**src/rtl/kogge_stone_adder.sv**
```systemverilog
// N-bit Kogge-Stone parallel-prefix adder with a single registered output stage.
// Optional signed-overflow output `ovf` is enabled by defining KOGGE_STONE_OVF_EN.
module kogge_stone_adder #(
  parameter int unsigned N = 16
) (
  input  logic         clk,
  input  logic         rst_n,
  input  logic         in_valid,
  input  logic [N-1:0] A,
  input  logic [N-1:0] B,
  input  logic         Cin,
  output logic         out_valid,
`ifdef KOGGE_STONE_OVF_EN
  output logic         ovf,
`endif
  output logic [N:0]   Sum
);

  localparam int unsigned L = $clog2(N);

  logic [N-1:0] g;
  logic [N-1:0] p;
  logic [N-1:0] g_lvl;
  logic [N-1:0] p_lvl;
  logic [N-1:0] g_nxt;
  logic [N-1:0] p_nxt;
  logic [N-1:0] c;
  logic [N:0]   sum_next;

  always_comb begin
    g    = A & B;
    p    = A ^ B;
    g[0] = (A[0] & B[0]) | ((A[0] ^ B[0]) & Cin);
  end

  // Each pass is one prefix level; the nxt copies keep every level reading only the previous one.
  always_comb begin
    g_lvl = g;
    p_lvl = p;
    g_nxt = '0;
    p_nxt = '0;
    for (int unsigned k = 0; k < L; k++) begin
      g_nxt = g_lvl;
      p_nxt = p_lvl;
      for (int unsigned i = 0; i < N; i++) begin
        if (i >= (32'd1 << k)) begin
          g_nxt[i] = g_lvl[i] | (p_lvl[i] & g_lvl[i - (32'd1 << k)]);
          p_nxt[i] = p_lvl[i] & p_lvl[i - (32'd1 << k)];
        end
      end
      g_lvl = g_nxt;
      p_lvl = p_nxt;
    end
  end

  always_comb begin
    c        = {g_lvl[N-2:0], Cin};
    sum_next = {g_lvl[N-1], p ^ c};
  end

  always_ff @(posedge clk) begin
    if (!rst_n) begin
      Sum       <= '0;
      out_valid <= 1'b0;
    end else begin
      out_valid <= in_valid;
      if (in_valid) begin
        Sum <= sum_next;
      end
    end
  end

`ifdef KOGGE_STONE_OVF_EN
  always_ff @(posedge clk) begin
    if (!rst_n) begin
      ovf <= 1'b0;
    end else if (in_valid) begin
      ovf <= c[N-1] ^ g_lvl[N-1];
    end
  end
`endif

endmodule

```
**config.mk**
```make
export PLATFORM = ihp-sg13g2
export DESIGN_NAME = kogge_stone_adder
export DESIGN_NICKNAME = d
export VERILOG_FILES = /design/src/rtl/kogge_stone_adder.sv
export SDC_FILE = /design/constraint.sdc
export NUM_CORES = 1
export LEC_CHECK = 0
export BUFFER_PORTS_ARGS = -buffer_cell sg13g2_buf_4
export CAP_MARGIN = 25
export CORE_ASPECT_RATIO = 1.2
export CORE_MARGIN = 25
export CORE_UTILIZATION = 46
export DETAILED_ROUTE_END_ITERATION = 10
export PLACE_DENSITY = 0.83
export SETUP_SLACK_MARGIN = 0.02
export SYNTH_ARGS = -nofsm -noshare
export SYNTH_HDL_FRONTEND = slang
export SYNTH_SLANG_ARGS = --single-unit
```
**constraint.sdc**
```tcl
create_clock -name clk -period 4.1 [get_ports clk]
set_input_delay 0.205 -clock clk [delete_from_list [all_inputs] [get_ports clk]]
set_output_delay 0.205 -clock clk [all_outputs]
set_load 0.05 [all_outputs]
```
# After elaboration in Yosys (flattened, before gate mapping)
# Cells that the tools add are included.
# Widths: inputs -> output; s select.
# op_classes
bitwise	139
# op_table
op	n
$and 1x1->1	85
$or 1x1->1	50
$xor 16x16->16	2
$and 16x16->16	1
$xor 1x1->1	1
# totals
regBits	18
in_bits	36
out_inout_bits	18
wordCells	141

# Logic depth before layout (Yosys ltp)
# Gate-level depths: netlist (run 1).
# depth
ltp_word	11
depth_mapped	10

# Worst setup path before layout (run 1)
# Ideal clock, no wire load.
# synth_timing
kind	in2reg
start	input port B[0]
end	register Sum[15]
setup_ps	124
arrival_ps	1534
required_ps	3976
slack_ps	2442
cell_stages	10
n_path_buf	0
path_cell_list	o21ai_1 a21oi_1 or4_1 and2_2 a221oi_1 a21o_2 nand4_1 and3_2 mux2_1 o21ai_1
# synth_between
elab_chain_cells	10
elab_cells_between_ends	11
cone_classes	11 x bitwise
# synth_lines
item	line	rtl
start: declaration	10	input logic [N-1:0] B,
$xor 1x1->1	33	g[0] = (A[0] & B[0]) | ((A[0] ^ B[0]) & Cin);
$and 1x1->1	33	
$or 1x1->1 *	33	
$and 1x1->1 *	47	g_nxt[i] = g_lvl[i] | (p_lvl[i] & g_lvl[i - (32'd1 << k)]);
$or 1x1->1 *	47	
$and 1x1->1 *	47	
$or 1x1->1 *	47	
$and 1x1->1 *	47	
$or 1x1->1 *	47	
$xor 16x16->16 *	58	sum_next = {g_lvl[N-1], p ^ c};
end signal: assignment	68	Sum <= sum_next;
end: declaration	16	output logic [N:0] Sum
# Mark *: on every way between the ends. The rest lies on a longest branch, timed or not.
# A chain may end at the register's enable or synchronous reset.

# Worst setup path in the final report (run 1)
# Same ends and word-level chain as after synthesis.

==> metrics.txt, run 1 <==
I/O pin cnt 54; number of tapcells 0; Clock Skew 0 ns; pin count of the biggest net entering global routing 9; CP Launch Type input pin; setup-violating endpoint count in the final report 0; fin worst setup slack 2.34 ns; final antenna diode count 0; share of final-layout standard cells stronger than drive strength 1 22.7%; final-stage net count 318; share of total power in sequential cells 51.9%; Required @ worst endpoint 4.17 ns; pins over their fanout limit 0; share of the cycle needed by the critical path after routing 43.0%; Clock Latency Late Sink 0.19 ns; synthesized-area fraction occupied by and/or/nand/nor cells 24.6%; largest family of logic cells by synthesized area simple AND/OR/NAND/NOR gates; area of the core region 0.00552 mm2; antenna violations before repair 0; area delta synth->final 36.3%; sw frac 26.1%; commonest cells in the synthesized netlist 27 x nor2_1, 25 x o21ai_1, 21 x a21oi_1; GP Congestion 0.500; number of detailed-route iterations in the first pass 4; DIE AREA 0.0161 mm2; floorplan die width 120 um; via count of the first global-routing pass 1,473; mux contribution to synthesized area 0.670%; relative contribution of the clock network to total power 17.3%; drt first-iter violations 70; leading post-synthesis cells by cell area dfrbpq_1 33%, xnor2_1 11%, o21ai_1 8.4%, nor2_1 7.2%, a21oi_1 7.0%; #FFs+latches synth 18; area share of xor/xnor cells in the synthesized design 16.1%; start point of the critical path B[0]; combinational share of power 30.8%; run status finished, final reports clean; Inserted Clock Buffers 5; number of remaining DRC errors 0; Warnings, synthesis 1; Internal Power 374 uW; Remaining Overflow, GRT 0; remaining antenna violation count after routing 0; post-DP HPWL 5030 um; detailed-route via count 1,470; register area share after synthesis 32.6%; Pwr Density 137 mW/mm2; routed via count divided by cell count 5.21; classification of the worst setup path input pin to flip-flop; RR Startpoint Sum[5]; final cell count without fillers 282; hold depth 3; RSZ-0062 raised after global routing false; Placed Area 0.00361 mm2; crit path time final 1.76 ns; H-tree depth 2; arrival time of the worst setup path 1.83 ns; final routed wirelength across all metal layers 5830 um; TritonCTS clock tree built; Max Buffers Root-to-Sink 2; cts-stage hold buffer count 0; number of cells on the worst reg-to-reg path 3; launch point of the worst hold path rst_n; cell at the root of the clock tree buf_4; post-CTS setup-driven buffer insertion count 0; Setup crit end kind flip-flop; transition at the pin with the smallest max-transition slack 0.323 ns; Die Ht 134 um; # placed instances 275; cell leakage power 0.132 uW; synthesized area per cell 13.3 um2; worst reg-to-reg setup slack 3.55 ns; first-pass GRT wire length 9290 um; clock slew at the register clock pins of the worst setup and hold paths 0.04 ns; Max IR drop VDD 1.03 mV; Psw 133 uW; Yosys top cell area share 32.6%; worst min-delay path category input pin to flip-flop; total number of clock tree sinks 18; total of buffers placed on input and output ports 53; total negative slack for setup checks 0 ns; routed wire length per instance 20.7 um; final core area utilization 66.8%; largest fanout on the critical path 5; top flip-flop cell by instance count after synthesis dfrbpq_1; pre-CTS WS 2.15 ns; most area-hungry cell type in the Yosys netlist dfrbpq_1; std cell rows 21; final cell area excluding filler cells 0.00369 mm2; compound-gate portion of the synthesized area 22.1%; effective utilization at floorplan 49.0%; Mapped Area 0.00271 mm2; headroom to the max-slew limit 87.1%; maxcap violations 0; final hold violation count 0; instance count of the mapped netlist 204; most frequently used cell type in the post-synthesis netlist nor2_1; number of unique standard cell types used by synthesis 30; fin. max-slew vios 0; Resized cells post-CTS 0; upper clock frequency limit 0.568 GHz; GRT Resource Usage Total 5.26%
logic make-up (layout without fill, tap and decap cells):
| logic type | after synthesis | in the layout |
|---|---|---|
| AO/OA/AOI/OAI | 60 | 60 |
| XOR/XNOR | 30 | 30 |
| buffers and inverters | 16 | 77 |
| flip-flops | 18 | 18 |
| multiplexers | 1 | 1 |
| other | 1 | 18 |
| AND/OR/NAND/NOR | 78 | 78 |
cell usage in the layout (no fill, tap or decap), drive strengths merged:
master | netlist | final
a21o | 9 | 9
a21oi | 22 | 22
a221oi | 2 | 2
a22oi | 2 | 2
and2 | 1 | 1
and3 | 3 | 3
buf | 4 | 63
dfrbpq | 18 | 18
inv | 12 | 14
mux2 | 1 | 1
nand2 | 17 | 17
nand2b | 1 | 1
nand3 | 6 | 6
nand3b | 1 | 1
nand4 | 5 | 5
nor2 | 27 | 27
nor2b | 10 | 10
nor3 | 2 | 2
o21ai | 25 | 25
or2 | 2 | 2
or3 | 2 | 2
or4 | 1 | 1
tiehi | 1 | 18
xnor2 | 20 | 20
xor2 | 10 | 10
critical path, stage by stage:
cell,delay [ns]
buf_4,0.07
o21ai_1,0.18
a21oi_1,0.13
or4_1,0.23
and2_2,0.11
a221oi_1,0.29
a21o_2,0.18
nand4_1,0.12
and3_2,0.14
mux2_1,0.13
o21ai_1,0.04
state kept, by name, summed over array words and instances (netlist names):
name,flops
Sum,17
out_valid,1
power groups by stage:
stage	clock network [uW]	logic (uW)	registers (uW)
finish	87.7	156	263
detailed placement	0	157	266
CTS	90.3	157	263
global route	99.0	171	264
global placement	0	154	266
floorplan	0	69.7	291
layout make-up:
cell class                      instances  area [um2]
Sequential cell                        18         882
Clock inverter                          2        10.9
Tie cell                               18         131
Inverter                               12        70.8
Multi-Input combinational cell        169        1720
Timing Repair Buffer                   58         806
Fill cell                             313        1830
Clock buffer                            5        72.6
per-stage QoR:
stage / total power, uW / hold WS [ns]
2_1_floorplan: 361 / 0.292
3_3_place_gp: 420 / 0.295
3_5_place_dp: 423 / 0.303
4_1_cts: 511 / 0.173
5_1_grt: 535 / 0.164
6_report: 507 / 0.177
metal layers:
| layer | GRT usage [%] | up-vias | wire length [um] |
|---|---|---|---|
| Metal4 | 0 | 0 | 100 |
| Metal3 | 7.47 | 17 | 2270 |
| Metal5 | 0 | - | 0 |
| Metal1 | - | 846 | - |
| Metal2 | 14.4 | 607 | 3460 |
worst paths after layout:
path                                end
worst max-delay path            Sum[15]
worst min-delay path            Sum[16]
worst max register to register   Sum[5]
worst min register to register  Sum[15]
Power figures use the tool's default switching activity.
==> inputs of run 2 (changes only) <==
- PLACE_DENSITY: 0.83 -> 0.86
- clock period: 4.1 -> 1.6 ns (I/O delays scaled with it)
==> metrics.txt, run 2 (synthesis gave the netlist of run 1 again) <==
Psw 335 uW; upper clock frequency limit 0.686 GHz; share of final-layout standard cells stronger than drive strength 1 23.4%; hold slack final 0.0620 ns; share of total power in sequential cells 51.6%; largest registers in the final layout Sum x17, out_valid x1; run status finished, final reports clean; final hold violation count 0; DIE AREA 0.0161 mm2; arrival time of the worst setup path 1.52 ns; Internal Power 970 uW; CP Launch Type input pin; drt first-iter violations 67; routed wire length per instance 19.8 um; final core area utilization 68.9%; GRT Resource Usage Total 5.24%; commonest cells after routing, fill and taps aside 57 x buf_4, 26 x nor2_1, 25 x o21ai_1; number of tapcells 0; crit path time final 1.46 ns; first-pass GRT wire length 9270 um; routed via count divided by cell count 5.01; number of detailed-route iterations in the first pass 4; Inserted Clock Buffers 5; leading cell type in the layout, fill and taps excluded buf_4; post-DP HPWL 4910 um; antenna violations before repair 0; final-stage net count 327; transition at the pin with the smallest max-transition slack 0.209 ns; GP Congestion 0.519; total of buffers placed on input and output ports 53; Setup crit end kind flip-flop; floorplan die width 120 um; worst min-delay path category input pin to flip-flop; remaining antenna violation count after routing 0; effective utilization at floorplan 49.0%; std cell rows 21; via count of the first global-routing pass 1,502; RSZ-0062 raised after global routing true; cell at the root of the clock tree buf_4; total negative slack for setup checks 0 ns; area delta synth->final 40.5%; I/O pin cnt 54; setup-violating endpoint count in the final report 0; classification of the worst setup path input pin to flip-flop; final antenna diode count 0; Pwr Density 343 mW/mm2; maxcap violations 0; detailed-route via count 1,457; Die Ht 134 um; cell leakage power 0.129 uW; pins over their fanout limit 0; share of the cycle needed by the critical path after routing 91.1%; fin. max-slew vios 0; Clock Latency Late Sink 0.18 ns; Max Buffers Root-to-Sink 2; number of remaining DRC errors 0; register bank with the most flops Sum; sw frac 25.7%; Remaining Overflow, GRT 0; total number of clock tree sinks 18; routed wire length on Metal4 36 um; final routed wirelength across all metal layers 5760 um; Max IR drop VDD 4.00 mV; Largest register FFs 17; Clock Skew 0 ns; combinational share of power 31.7%; Metal2 routed wirelength after detailed routing 3500 um; clock slew at the register clock pins of the worst setup and hold paths 0.04 ns; pin count of the biggest net entering global routing 9; H-tree depth 2; TritonCTS clock tree built; Required @ worst endpoint 1.67 ns; routed length on Metal3 2220 um; headroom to the max-slew limit 91.6%; largest fanout on the critical path 5; relative contribution of the clock network to total power 16.7%; area of the core region 0.00552 mm2
## run 2: cell count changes in the layout (fill, tap and decap cells not counted), sizes merged
cell | before | now
buf | 63 | 72
## run 2: power by group through the flow
stage                     Sequential (uW)  Clock [uW]  Combinational (uW)
after global routing                  677         250                 457
after CTS                             674         226                 407
after global placement                680           0                 399
after floorplan                       746           0                 178
final                                 674         218                 414
after detailed placement              681           0                 405
## run 2: worst max-delay path: stages
cell and delay (ns):
buf_16 0.06, o21ai_1 0.19, a21o_1 0.18, a221oi_1 0.10, or2_1 0.13, a221oi_1 0.21
a21o_2 0.15, nand4_1 0.10, and3_2 0.13, o21ai_1 0.11, a21oi_1 0.08
## run 2: worst paths after layout
| check | slack [ns] | from | depth (start not counted) | endpoint |
|---|---|---|---|---|
| max | 0.14 | Cin | 11 | Sum[16] |
| min reg2reg | 0.30 | Sum[15] | 2 | Sum[15] |
| max reg2reg | 1.07 | Sum[4] | 3 | Sum[4] |
| min | 0.06 | rst_n | 3 | Sum[16] |
## run 2: area by class of cell
type	instances	area, um2
tie	18	131
clock buffer	5	72.6
sequential	18	882
clock inverter	2	10.9
fill	309	1720
inverter	12	70.8
timing repair buffer	67	904
multi-input combinational	169	1730
## run 2: stage by stage
stage,setup slack (ns),total power [uW],cell area (um2),std cells
6_report,0.143,1310,3800,291
5_1_grt,-0.0147,1380,3800,291
4_1_cts,0.117,1310,3730,287
3_5_place_dp,-0.0649,1090,3650,280
3_3_place_gp,-0.00592,1080,3650,280
2_1_floorplan,0.0673,924,2830,221
## run 2: layer usage
layer   track usage [%]  share of wire [%]
Metal4                0               0.63
Metal3             7.47                 39
Metal5                0                  0
Metal2             14.3                 61
## run 2: timing repair
item | 4_1_cts | 5_1_grt
setup buffers | 0 | 4
hold buffers | 0 | 0
setup endpoints to repair | 0 | 2
gates resized for setup | 0 | 6
==> inputs of run 3 (changes only) <==
- CORE_UTILIZATION: 46 -> 48
- PLACE_DENSITY: 0.86 -> 0.89
- TNS_END_PERCENT: unset -> 1
==> metrics.txt, run 3 (synthesis gave the netlist of run 1 again) <==
pin count of the biggest net entering global routing 9; total number of clock tree sinks 18; drt first-iter violations 61; DIE AREA 0.0157 mm2; area of the core region 0.00537 mm2; Inserted Clock Buffers 5; number of cells on the worst reg-to-reg path 3; final antenna diode count 0; Clock Latency Late Sink 0.18 ns; worst reg-to-reg setup slack 1.06 ns; leading cell type in the layout, fill and taps excluded buf_4; routed via count divided by cell count 5.24; final hold violation count 0; number of detailed-route iterations in the first pass 4; upper clock frequency limit 0.674 GHz; run status finished, final reports clean; final-stage net count 329; floorplan die width 119 um; routed wire length on Metal4 147 um; Metal2 routed wirelength after detailed routing 3800 um; Pwr Density 344 mW/mm2; setup-violating endpoint count in the final report 0; largest registers in the final layout Sum x17, out_valid x1; Largest register FFs 17; destination of the worst register-to-register timing path Sum[0]; count of fill cells added during filler insertion 285; std cell rows 21; antenna violations before repair 0; detailed-route via count 1,534; commonest cells after routing, fill and taps aside 58 x buf_4, 27 x nor2_1, 25 x o21ai_1; crit path time final 1.48 ns; final cell area excluding filler cells 0.00380 mm2; cell leakage power 0.122 uW; routed wire length per instance 20.6 um; register bank with the most flops Sum; list of cells traversed by the critical path buf_4 -> buf_1 -> a22oi_1 -> a21oi_2 -> or4_1 -> and2_2 -> a221oi_1 -> a21o_2 -> nand4_1 -> and3_2 -> mux2_1 -> o21ai_1; first-pass GRT wire length 9650 um; post-DP HPWL 5240 um; final routed wirelength across all metal layers 6050 um; maxcap violations 0; worst min-delay path category input pin to flip-flop; cts-stage hold buffer count 0; share of final-layout standard cells stronger than drive strength 1 23.9%; GP Congestion 0.494; arrival time of the worst setup path 1.55 ns; RR Startpoint Sum[0]; final core area utilization 70.7%; routed length on Metal3 2100 um; remaining antenna violation count after routing 0; slowest library cell on the worst path or4_1; Max IR drop VDD 3.17 mV; H-tree depth 2; CP Launch Type input pin; fin. max-slew vios 0; Die Ht 132 um; headroom to the max-slew limit 92.7%; GRT Resource Usage Total 5.48%; CP max stage delay 0.21 ns; I/O pin cnt 54; pins over their fanout limit 0; classification of the worst setup path input pin to flip-flop; TritonCTS clock tree built; Clock Skew 0 ns; Setup crit end kind flip-flop; number of tapcells 0; RSZ-0062 raised after global routing true; launch point of the worst hold path rst_n; hold depth 3; total of buffers placed on input and output ports 53; Placed Area 0.00365 mm2; effective utilization at floorplan 50.4%; number of remaining DRC errors 0; worst-case hold path end point Sum[16]; Max Buffers Root-to-Sink 2; Required @ worst endpoint 1.66 ns; start point of the critical path Cin; Remaining Overflow, GRT 0; via count of the first global-routing pass 1,515; area delta synth->final 40.2%; cell at the root of the clock tree buf_4; largest fanout on the critical path 5; transition at the pin with the smallest max-transition slack 0.184 ns; clock slew at the register clock pins of the worst setup and hold paths 0.04 ns; share of the cycle needed by the critical path after routing 92.8%
run 3: report_power, final:
part / switching, uW / internal, uW
registers: 14.2 / 660
clock network: 97.6 / 118
logic: 227 / 189
run 3: critical path: cells and delay by family:
kind	cells	cell delay [ns]
multiplexers	1	0.13
buffers and inverters	2	0.14
AND/OR/NAND/NOR	4	0.58
AO/OA/AOI/OAI	5	0.60
run 3: final cells by class:
cell class,count,area [um2],area share (%)
Tie cell,18,131,3.44
Multi-Input combinational cell,169,1740,45.9
Clock buffer,5,72.6,1.91
Clock inverter,2,10.9,0.287
Timing Repair Buffer,69,889,23.4
Inverter,12,70.8,1.86
Sequential cell,18,882,23.2
run 3: per-stage QoR:
step | instances | TNS [ns] | setup slack, ns | power (uW) | hold slack, ns
floorplan | 221 | 0 | 0.0673 | 924 | 0.167
global placement | 281 | 0 | 0.00321 | 1080 | 0.247
detailed placement | 281 | -0.235 | -0.0750 | 1090 | 0.257
CTS | 288 | 0 | 0.110 | 1310 | 0.0648
global route | 293 | -0.00335 | -0.00335 | 1380 | 0.0695
finish | 293 | 0 | 0.115 | 1310 | 0.0689
run 3: how the worst max path moves through the flow:
stage	endpoint	slack (ns)	cells after the start
after floorplan	Sum[15]	0.07	10
after global routing	Sum[10]	-0.003	14
final	Sum[15]	0.12	12
after CTS	Sum[15]	0.11	11
after global placement	Sum[14]	0.003	11
after detailed placement	Sum[15]	-0.08	11
run 3: timing repair:
item,CTS,global route
gates resized for setup,0,4
setup endpoints to repair,0,4
setup buffers,0,5
run 3: per-layer routing:
layer   part of all wire [%]  GRT usage (%)  vias up
Metal5                     0              0        -
Metal4                   2.4          0.179        0
Metal3                    35           6.88       31
Metal2                    63           16.0      633
Metal1                     -              -      870
